### src/rtl/csa_resolve_seq.sv
// csa_resolve_seq: sequential carry-propagate resolver for carry-save pairs.
// Adds s0+s1 CHUNK bits per cycle through one small adder and a carry flop,
// so the full-width carry chain is never built. Valid/ready on both sides.
module csa_resolve_seq #(
  parameter int unsigned SIZE  = 8,
  parameter int unsigned CHUNK = 3
) (
  input  logic            clk,
  input  logic            rst,
  input  logic            in_valid,
  output logic            in_ready,
  input  logic [SIZE:0]   s0,
  input  logic [SIZE:0]   s1,
  output logic            out_valid,
  input  logic            out_ready,
  output logic [SIZE+1:0] sum,
  output logic            busy
);

  localparam int unsigned NS = (SIZE + 1 + CHUNK - 1) / CHUNK;
  localparam int unsigned W  = NS * CHUNK;
  localparam int unsigned IW = (NS > 1) ? $clog2(NS) : 1;
  localparam int unsigned SW = SIZE + 2;

  localparam logic [1:0] ST_IDLE = 2'd0;
  localparam logic [1:0] ST_RUN  = 2'd1;
  localparam logic [1:0] ST_DONE = 2'd2;

  logic [1:0]    state_q, state_d;
  logic [IW-1:0] idx_q, idx_d;
  logic          carry_q, carry_d;
  logic [W-1:0]  a_q, a_d;
  logic [W-1:0]  b_q, b_d;
  logic [W-1:0]  res_q, res_d;

  logic [CHUNK-1:0] a_sl;
  logic [CHUNK-1:0] b_sl;
  logic [CHUNK:0]   add;

  // Select the operand slices addressed by the current slice index.
  always_comb begin
    a_sl = '0;
    b_sl = '0;
    for (int unsigned i = 0; i < NS; i++) begin
      if (idx_q == IW'(i)) begin
        a_sl = a_q[i*CHUNK +: CHUNK];
        b_sl = b_q[i*CHUNK +: CHUNK];
      end
    end
  end

  // Single CHUNK+1-bit adder shared by every slice.
  always_comb begin
    add = {1'b0, a_sl} + {1'b0, b_sl} + {{CHUNK{1'b0}}, carry_q};
  end

  // Next-state and datapath update for IDLE -> RUN -> DONE.
  always_comb begin
    state_d = state_q;
    idx_d   = idx_q;
    carry_d = carry_q;
    a_d     = a_q;
    b_d     = b_q;
    res_d   = res_q;
    case (state_q)
      ST_IDLE: begin
        if (in_valid) begin
          a_d     = W'(s0);
          b_d     = W'(s1);
          carry_d = 1'b0;
          idx_d   = '0;
          res_d   = '0;
          state_d = ST_RUN;
        end
      end
      ST_RUN: begin
        for (int unsigned i = 0; i < NS; i++) begin
          if (idx_q == IW'(i)) begin
            res_d[i*CHUNK +: CHUNK] = add[CHUNK-1:0];
          end
        end
        carry_d = add[CHUNK];
        if (idx_q == IW'(NS - 1)) begin
          state_d = ST_DONE;
        end else begin
          idx_d = idx_q + IW'(1);
        end
      end
      ST_DONE: begin
        if (out_ready) begin
          state_d = ST_IDLE;
        end
      end
      default: begin
        state_d = ST_IDLE;
      end
    endcase
  end

  // State and datapath registers; reset aborts any job in flight.
  always_ff @(posedge clk) begin
    if (rst) begin
      state_q <= ST_IDLE;
      idx_q   <= '0;
      carry_q <= 1'b0;
      a_q     <= '0;
      b_q     <= '0;
      res_q   <= '0;
    end else begin
      state_q <= state_d;
      idx_q   <= idx_d;
      carry_q <= carry_d;
      a_q     <= a_d;
      b_q     <= b_d;
      res_q   <= res_d;
    end
  end

  // Status decodes of the state register; the sum drops only zero padding.
  assign in_ready  = (state_q == ST_IDLE);
  assign out_valid = (state_q == ST_DONE);
  assign busy      = (state_q != ST_IDLE);
  assign sum       = SW'({carry_q, res_q});

endmodule

### config.mk
export PLATFORM = asap7
export DESIGN_NAME = csa_resolve_seq
export DESIGN_NICKNAME = d
export VERILOG_FILES = /design/src/rtl/csa_resolve_seq.sv
export SDC_FILE = /design/constraint.sdc
export NUM_CORES = 1
export LEC_CHECK = 0
export ABC_AREA = 1
export BUFFER_PORTS_ARGS = -buffer_cell BUFx3_ASAP7_75t_R
export CAP_MARGIN = 20
export CORE_MARGIN = 1.2
export CORE_UTILIZATION = 55
export CORNER = BC
export CTS_CLUSTER_DIAMETER = 8
export DETAILED_ROUTE_END_ITERATION = 7
export PLACE_DENSITY = 0.8
export SYNTH_ARGS = -nofsm -noshare
export SYNTH_HDL_FRONTEND = slang
export SYNTH_SLANG_ARGS = --single-unit
### constraint.sdc
# times in ps, capacitances in fF
create_clock -name clk -period 300 [get_ports clk]
set_input_delay 45 -clock clk [delete_from_list [all_inputs] [get_ports clk]]
set_output_delay 45 -clock clk [all_outputs]
set_load 2 [all_outputs]
==> summary.txt, run 1 <==
Power and ir drop
  – Sequential power share: 0.439
  – Int Power: 0.000307 W
  – Sw Ratio: 0.282
  – Max IR drop VDD: 4920 µV
  – Net Switching: 0.000121 W
  – Logic pwr share: 0.255
  – Leak: 17.1 nW
  – Clk pwr share: 0.306
  – Pwr per Cell Area: 15100 nW/µm²

Clock network
  – Clock sink count: 32
  – Hold buffers post-CTS: 0
  – Post-CTS Resized: 0
  – Root Driver: BUFx2
  – Clock transition at path regs: 23 ps
  – Htree depth: 2
  – Num CTS Buffers: 5
  – Post-CTS Setup Inserts: 0
  – Insertion delay to the later sink of the worst-skew pair: 38 ps
  – TritonCTS clock tree: built
  – CTS Buffer Depth: 2

Route
  – DRT iter0 DRCs: 27
  – Remaining DRCs: 0
  – DR WL M4: 34 µm
  – M2 Routed Length: 154 µm
  – Drt first pass iters: 2
  – DRT antenna net count: 0
  – DRT Wirelength: 401 µm
  – Per-cell routed wire length: 1.50 µm
  – Routed M3 length: 195 µm
  – Vias/cell: 5.96
  – Vias: 1590

Timing
  – Crit share post-route: 0.872
  – Highest clock rate: 3.82 GHz
  – Max-slew violations: 0
  – Final Hold Fails: 0
  – Slew @ Worst Pin: 115 ps
  – Tmin final: 262 ps
  – Rel. slew slack: 0.640
  – RSZ-0062 raised after global routing: false
  – Setup TNS: 0 ps
  – Final WS setup: 38.5 ps
  – Final setup violation count: 0
  – Clock skew: 3.47 ps

Setup path
  – Max incr delay on CP: 60 ps
  – Crit path max-delay family: compound AO/OA/AOI/OAI gates
  – Worst Path Required: 331 ps
  – Critical Path, Cell by Cell: INVx1, NAND2x1, INVx1, AO221x1, FAx1, INVx1, FAx1, INVx1, AO21x1, OA211x2
  – Worst path bufs/invs: 4
  – Crit path top cell by count: INVx1
  – Kind of end point of the critical path: flip-flop
  – Critical setup path kind: reg2reg
  – Crit-path slowest cell: DFFHQNx1
  – WP data arrival: 292 ps
  – Critical Path Start Type: flip-flop
  – Critical-path maximum fanout: 5

Placed design
  – DP Cell Count: 259
  – DP Worst Slack: 35.9 ps
  – Port-buffer cells: 34
  – Placer Congestion: 0.508
  – Placed instance area: 27.3 µm²
  – Final HPWL DP: 320 µm

Cells and area
  – Seq. cell area: 9.33 µm²
  – Multi-input gate area in the final layout: 11.9 µm²
  – Share of cells above drive strength 1: 0.430
  – ANT cells: 0
  – Final Non-Filler Cells: 267
  – Area delta synth->final: 19.1%
  – Fin nets: 244
  – # fillers: 219
  – Post-route design area: 28.2 µm²

Job
  – MaxCap Viol Count: 0

Floorplanning
  – Die Ht: 8.96 µm
  – Core area: 40.2 µm²
  – Rows: 23
  – Starting Density: 0.588
  – Die ar.: 80.3 µm²
  – Die W: 8.96 µm
  – I/O pin cnt: 35

Logic synthesis
  – Seq/Total Area, Yosys: 0.394
  – Post-synth net total: 211
  – Netlist cell types: 21
  – Post-Synthesis Cell Area: 23.7 µm²
  – Cell count after synthesis: 187
  – Post-synthesis register bit count: 32
  – Largest area contributor in the netlist: DFFHQNx1
  – Top-area cell type share of the netlist area: 0.394
  – Synth area leaders: DFFHQNx1 39%, OA21x2 8.6%, OA211x2 7.4%
  – Synthesized area per cell: 0.127 µm²
  – Synth Warn #: 1

Global routing
  – Number of global-route vias before repair: 1572
  – Total grt overflow: 0
  – GRT Overall Usage: 0.0660
  – Largest net degree at the start of global routing: 31
  – First-pass GRT wire length: 677 µm

Min path
  – Worst hold path type: in2reg

Run status
  – Status: completed
==> synthesized netlist by cell type <==
cell       n
BUFx2      4
BUFx6f     1
AND2x2     3
NAND2x2    5
BUFx3      2
AO221x1    4
NAND2x1   18
OA211x2   15
FAx1       2
NOR2x2     4
INVx2      4
DFFHQNx1  32
OA21x2    20
AND2x4     2
AO21x1    12
BUFx4f     1
OAI21x1    1
INVx1     34
NOR3x1     4
NOR2x1    12
AOI21x1    7
==> power groups by stage <==
stage                     clock network, W  logic (W)  registers [W]
after floorplan                          0  0.0000876       0.000193
after global placement                   0   0.000108       0.000194
after detailed placement                 0   0.000109       0.000194
after CTS                         0.000131   0.000109       0.000188
after global routing              0.000136   0.000114       0.000189
final                             0.000131   0.000109       0.000188
==> routing by layer <==
metal  vias up  global-route usage  part of all wire
M7           -                   0                 0
M6           0                   0                 0
M5           0              0.0244             0.040
M4          19              0.0318             0.085
M3          70               0.134              0.49
M2         839               0.132              0.38
M1         662                   -                 -
==> registers in the layout, indices dropped and copies added, names as in the netlist <==
signal	flops
a_q	9
b_q	9
res_q	9
idx_q	2
state_q	2
carry_q	1
==> cell type report <==
cell class | instances | share of cell area
Multi-Input combinational cell | 109 | 0.422
Sequential cell | 32 | 0.331
Timing Repair Buffer | 34 | 0.105
Inverter | 38 | 0.0610
Tap cell | 46 | 0.0475
Clock buffer | 8 | 0.0336
==> logic make-up (layout without fill, tap and decap cells) <==
group	after synthesis	count (layout)	synth area share
AOI/OAI and AO/OA	59	59	0.268
adders and majority gates	2	2	0.0172
buffers and inverters	46	80	0.103
DFF	32	32	0.394
and+or+nand+nor	48	48	0.217
==> worst paths after layout <==
| check | depth (start not counted) | slack [ps] | startpoint | end |
|---|---|---|---|---|
| worst max-delay path | 10 | 38 | idx_q[1] | res_q[1] |
| worst min-delay path | 2 | 15 | rst | idx_q[1] |
| worst max register to register | 10 | 38 | idx_q[1] | res_q[1] |
| worst min register to register | 2 | 46 | res_q[2] | res_q[2] |
==> per-stage QoR <==
step	hold WS [ps]	util	power, W
global placement	45.1	0.678	0.000302
CTS	14.6	0.701	0.000428
finish	15.2	0.701	0.000427
global route	14.2	0.701	0.000438
detailed placement	45.7	0.678	0.000303
floorplan	39.7	-	0.000280
==> layout by cell type (no fill, tap or decap), types with 5 or more instances in the layout <==
master / count
NAND2x1: 18
NAND2x2: 5
BUFx2: 5
DFFHQNx1: 32
AO21x1: 12
BUFx3: 34
NOR2x1: 12
OA21x2: 20
AOI21x1: 7
OA211x2: 15
INVx1: 34
No activity file was read; power rests on OpenSTA's default activity.
==> run 2: changes to the inputs <==
--- a/config.mk
+++ b/config.mk
@@ -5,15 +5,14 @@
 export SDC_FILE = /design/constraint.sdc
 export NUM_CORES = 1
 export LEC_CHECK = 0
-export ABC_AREA = 1
 export BUFFER_PORTS_ARGS = -buffer_cell BUFx3_ASAP7_75t_R
 export CAP_MARGIN = 20
 export CORE_MARGIN = 1.2
-export CORE_UTILIZATION = 55
+export CORE_UTILIZATION = 56
 export CORNER = BC
 export CTS_CLUSTER_DIAMETER = 8
 export DETAILED_ROUTE_END_ITERATION = 7
-export PLACE_DENSITY = 0.8
+export PLACE_DENSITY = 0.81
 export SYNTH_ARGS = -nofsm -noshare
 export SYNTH_HDL_FRONTEND = slang
 export SYNTH_SLANG_ARGS = --single-unit
==> summary.txt, run 2 <==
Logic synthesis
  – Post-Synthesis Cell Area: 24.7 µm²
  – Netlist cell types: 31
  – Top-area cell type share of the netlist area: 0.378
  – Synth Warn #: 1
  – Synthesized area per cell: 0.124 µm²
  – Post-synth top cells: 32 x DFFHQNx1, 29 x INVx1, 24 x OA211x2
  – Async SR Flop Fraction: 0
  – Post-synth net total: 224
  – Cell count after synthesis: 200
  – Seq/Total Area, Yosys: 0.378
  – Synth area leaders: DFFHQNx1 38%, OA211x2 11%, NAND2x1 7.8%
  – Dominant synthesized flop cell: DFFHQNx1
  – Largest area contributor in the netlist: DFFHQNx1
  – Post-synthesis register bit count: 32
  – Count leader, synth: DFFHQNx1

Setup path
  – Crit path from: idx_q[1]
  – Crit path max-delay family: flip-flops
  – Critical-path maximum fanout: 13
  – Reg2reg setup slack: 39 ps
  – Worst-case reg-to-reg path depth: 9
  – Worst path depth: 9
  – Worst path bufs/invs: 1
  – Crit-path slowest cell: DFFHQNx1
  – Critical Path Start Type: flip-flop
  – Max incr delay on CP: 67 ps
  – Worst r2r src: idx_q[1]
  – Critical setup path kind: reg2reg
  – Crit path top cell by count: FAx1
  – Kind of end point of the critical path: flip-flop
  – Critical Path, Cell by Cell: NAND2x1, OA211x2, AO21x1, FAx1, INVx1, FAx1, OR3x2, AND5x1, AO221x2
  – Worst Path Required: 329 ps
  – Reg2Reg Capture Point: res_q[2]
  – WP data arrival: 290 ps
  – Worst setup endpoint: res_q[2]

Clock network
  – Num CTS Buffers: 5
  – Clock sink count: 32
  – TritonCTS clock tree: built
  – Htree depth: 2
  – Clock transition at path regs: 21 ps
  – Insertion delay to the later sink of the worst-skew pair: 37 ps
  – Root Driver: BUFx2
  – Post-CTS Setup Inserts: 0
  – Post-CTS Resized: 0
  – Hold buffers post-CTS: 0
  – CTS Buffer Depth: 2

Timing
  – Slew @ Worst Pin: 92.7 ps
  – Crit share post-route: 0.869
  – Clock skew: 2.24 ps
  – Max-slew violations: 0
  – Final Hold Fails: 0
  – Final WS setup: 39.4 ps
  – Tmin final: 261 ps
  – Final setup violation count: 0
  – Rel. slew slack: 0.710
  – Highest clock rate: 3.84 GHz
  – Setup TNS: 0 ps
  – RSZ-0062 raised after global routing: false

Cells and area
  – Share of cells above drive strength 1: 0.427
  – ANT cells: 0
  – Area delta synth->final: 17.1%
  – Most frequent cells in the layout: 38 x BUFx3, 32 x DFFHQNx1, 29 x INVx1
  – Top Registers: a_q x9, b_q x9, res_q x9
  – Commonest non-fill, non-tap cell in the layout: BUFx3
  – Fin nets: 256

Floorplanning
  – Die Ht: 9.04 µm
  – Die ar.: 81.8 µm²
  – Rows: 24
  – Die W: 9.04 µm
  – Core area: 42.7 µm²
  – Starting Density: 0.579
  – I/O pin cnt: 35

Global routing
  – First-pass GRT wire length: 722 µm
  – Largest net degree at the start of global routing: 28
  – GRT Overall Usage: 0.0702
  – Total grt overflow: 0
  – Number of global-route vias before repair: 1691

Route
  – Drt first pass iters: 4
  – DRT iter0 DRCs: 22
  – DRT Wirelength: 430 µm
  – Per-cell routed wire length: 1.54 µm
  – DRT antenna net count: 0
  – Vias/cell: 6.16
  – Remaining DRCs: 0
  – Vias: 1724

Power and ir drop
  – Leak: 18.8 nW
  – Pwr per Cell Area: 13300 nW/µm²
  – Max IR drop VDD: 2720 µV

Placed design
  – Placer Congestion: 0.478
  – DP Worst Slack: 36.3 ps
  – Port-buffer cells: 34
  – Final HPWL DP: 329 µm

Min path
  – Worst hold path type: in2reg

Job
  – MaxCap Viol Count: 0

Run status
  – Status: completed
run 2: cell count changes in the layout (fill, tap and decap cells not counted), moves of 5 or more:
cell,change
INVx1,-5
OR2x2,+15
AND3x1,+6
OR3x1,+8
OA211x2,+9
OA21x2,-17
run 2: cells by family after synthesis:
group / count (synthesis) / share of synthesized area
compound gates: 49 / 0.230
fa+ha+maj: 3 / 0.0218
buf+inv: 43 / 0.101
flops: 32 / 0.378
simple gates: 73 / 0.270
run 2: through the flow:
stage | power, W | hold WS, ps | area, µm² | std cells | util
after global routing | 0.000395 | 22.8 | 28.9 | 280 | 0.678
after floorplan | 0.000272 | 46.9 | 24.7 | 200 | -
after global placement | 0.000288 | 48.0 | 28.3 | 273 | 0.662
after CTS | 0.000385 | 23.6 | 28.9 | 280 | 0.678
final | 0.000384 | 23.7 | 28.9 | 280 | 0.678
after detailed placement | 0.000289 | 48.0 | 28.3 | 273 | 0.662
run 2: metal layers:
metal,vias to the layer above,wire (µm),GRT usage
M7,-,0,0
M6,0,0,0
M5,0,16,0.0216
M4,19,44,0.0352
M3,92,197,0.135
M2,885,171,0.151
M1,728,-,-
run 2: final cells by class:
| type | count | area, µm² |
|---|---|---|
| multi-input cells | 125 | 12.9 |
| repair buffers | 38 | 3.32 |
| flip-flops and latches | 32 | 9.33 |
| inverters | 30 | 1.33 |
| well taps | 48 | 1.40 |
| fillers | 252 | 13.7 |
| clock buffers | 7 | 0.671 |
run 2: worst min path at each step:
stage,from,endpoint,slack (ps),cells past startpoint
after floorplan,res_q[0],res_q[0],47,2
after global placement,res_q[3],res_q[3],48,3
after detailed placement,res_q[1],res_q[1],48,2
after CTS,rst,res_q[0],24,2
after global routing,s0[1],a_q[1],23,2
final,rst,res_q[0],24,2
run 2: where the power goes:
part           internal (W)  leakage (nW)  switching, W  total [W]
combinational     0.0000513          13.1     0.0000491   0.000100
sequential         0.000175          5.19    0.00000728   0.000182
clock             0.0000491         0.489     0.0000522   0.000101
total              0.000275          18.8      0.000109   0.000384
==> run 3: changes to the inputs <==
--- a/config.mk
+++ b/config.mk
@@ -7,6 +7,7 @@
 export LEC_CHECK = 0
 export BUFFER_PORTS_ARGS = -buffer_cell BUFx3_ASAP7_75t_R
 export CAP_MARGIN = 20
+export CORE_ASPECT_RATIO = 2
 export CORE_MARGIN = 1.2
 export CORE_UTILIZATION = 56
 export CORNER = BC
==> summary.txt, run 3 (synthesized netlist as in run 2, its figures left out) <==
Setup path
  – Crit path max-delay family: simple AND/OR/NAND/NOR gates
  – Worst-case reg-to-reg path depth: 9
  – Reg2reg setup slack: 31 ps
  – Worst path depth: 9
  – Critical setup path kind: reg2reg
  – Kind of end point of the critical path: flip-flop
  – Critical-path maximum fanout: 11
  – Max incr delay on CP: 60 ps
  – Critical Path Start Type: flip-flop
  – Worst path bufs/invs: 2
  – WP data arrival: 298 ps
  – Reg2Reg Capture Point: res_q[2]
  – Worst Path Required: 330 ps
  – Crit-path slowest cell: DFFHQNx1
  – Critical Path, Cell by Cell: INVx1, AND2x2, AO21x1, FAx1, INVx1, FAx1, OR3x2, AND5x1, AO221x2
  – Worst r2r src: idx_q[0]

Timing
  – Final WS setup: 31.4 ps
  – Tmin final: 269 ps
  – Max-slew violations: 0
  – Crit share post-route: 0.895
  – Highest clock rate: 3.72 GHz
  – Final setup violation count: 0
  – Slew @ Worst Pin: 98.7 ps
  – Clock skew: 2.72 ps
  – RSZ-0062 raised after global routing: false
  – Hold Slack: 22.9 ps
  – Rel. slew slack: 0.692
  – Setup TNS: 0 ps
  – Final Hold Fails: 0

Power and ir drop
  – Leak: 18.5 nW
  – Pwr per Cell Area: 12800 nW/µm²
  – Final Power: 0.000373 W
  – Max IR drop VDD: 4040 µV

Min path
  – Worst hold path type: in2reg
  – Hold Path Depth: 2
  – Worst Hold Launch: rst
  – Worst Hold End: res_q[3]

Clock network
  – Post-CTS Setup Inserts: 0
  – TritonCTS clock tree: built
  – Num CTS Buffers: 5
  – Clock transition at path regs: 22 ps
  – Root Driver: BUFx2
  – Insertion delay to the later sink of the worst-skew pair: 37 ps
  – Hold buffers post-CTS: 0
  – CTS Buffer Depth: 2
  – Htree depth: 2
  – Post-CTS Resized: 0
  – Clock sink count: 32

Cells and area
  – ANT cells: 0
  – Fin nets: 254
  – Area delta synth->final: 18.5%
  – # fillers: 240
  – Most frequent cells in the layout: 36 x BUFx3, 32 x DFFHQNx1, 29 x INVx1
  – Multi-input gate area in the final layout: 12.9 µm²
  – Seq. cell area: 9.33 µm²
  – Share of cells above drive strength 1: 0.422
  – Commonest non-fill, non-tap cell in the layout: BUFx3
  – Top Registers: a_q x9, b_q x9, res_q x9

Route
  – Routed M3 length: 243 µm
  – Per-cell routed wire length: 1.46 µm
  – DR WL M4: 21 µm
  – Vias: 1703
  – DRT Wirelength: 434 µm
  – Remaining DRCs: 0
  – M2 Routed Length: 145 µm
  – DRT antenna net count: 0
  – Drt first pass iters: 4
  – DRT iter0 DRCs: 30
  – Vias/cell: 5.71

Placed design
  – Placer Congestion: 0.489
  – Port-buffer cells: 34
  – DP Worst Slack: 28.0 ps
  – Final HPWL DP: 345 µm

Floorplanning
  – Rows: 34
  – Die ar.: 83.7 µm²
  – Die Ht: 11.8 µm
  – Starting Density: 0.580
  – Die W: 7.10 µm
  – Core area: 42.6 µm²
  – I/O pin cnt: 35

Global routing
  – Largest net degree at the start of global routing: 28
  – First-pass GRT wire length: 738 µm
  – Number of global-route vias before repair: 1744
  – Total grt overflow: 0
  – GRT Overall Usage: 0.0690

Run status
  – Status: completed

Job
  – MaxCap Viol Count: 0
## run 3: cell types whose count changed in the layout (fill, tap and decap cells not counted), sizes merged
| cell | change |
|---|---|
| BUF | -2 |
## run 3: worst max path at each step
| stage | startpoint | to | slack [ps] |
|---|---|---|---|
| 2_1_floorplan | idx_q[1] | res_q[2] | 31 |
| 3_3_place_gp | idx_q[0] | res_q[2] | 31 |
| 3_5_place_dp | idx_q[0] | res_q[2] | 28 |
| 4_1_cts | idx_q[0] | res_q[2] | 31 |
| 5_1_grt | idx_q[0] | res_q[2] | 20 |
| 6_report | idx_q[0] | res_q[2] | 31 |
## run 3: layout make-up
type / instances / area share
Clock buffer: 7 / 0.0204
Inverter: 30 / 0.0453
Multi-Input combinational cell: 125 / 0.440
Sequential cell: 32 / 0.319
Tap cell: 68 / 0.0677
Timing Repair Buffer: 36 / 0.108
## run 3: layer usage
layer	global-route usage	share of wire	up-vias
M1	-	-	724
M2	0.117	0.33	892
M3	0.161	0.56	67
M4	0.0215	0.048	20
M5	0.0319	0.053	0
M6	0	0	0
M7	0	0	-
## run 3: stage by stage
step / area [µm²] / instances / utilization
after detailed placement: 28.7 / 291 / 0.673
after CTS: 29.3 / 298 / 0.687
after floorplan: 24.7 / 200 / -
after global placement: 28.7 / 291 / 0.673
after global routing: 29.3 / 298 / 0.687
final: 29.3 / 298 / 0.687
## run 3: power by group
group / leakage [nW] / switching (W) / internal (W)
logic: 12.9 / 0.0000486 / 0.0000507
registers: 5.19 / 0.00000752 / 0.000175
clock network: 0.391 / 0.0000531 / 0.0000384
total: 18.5 / 0.000109 / 0.000264
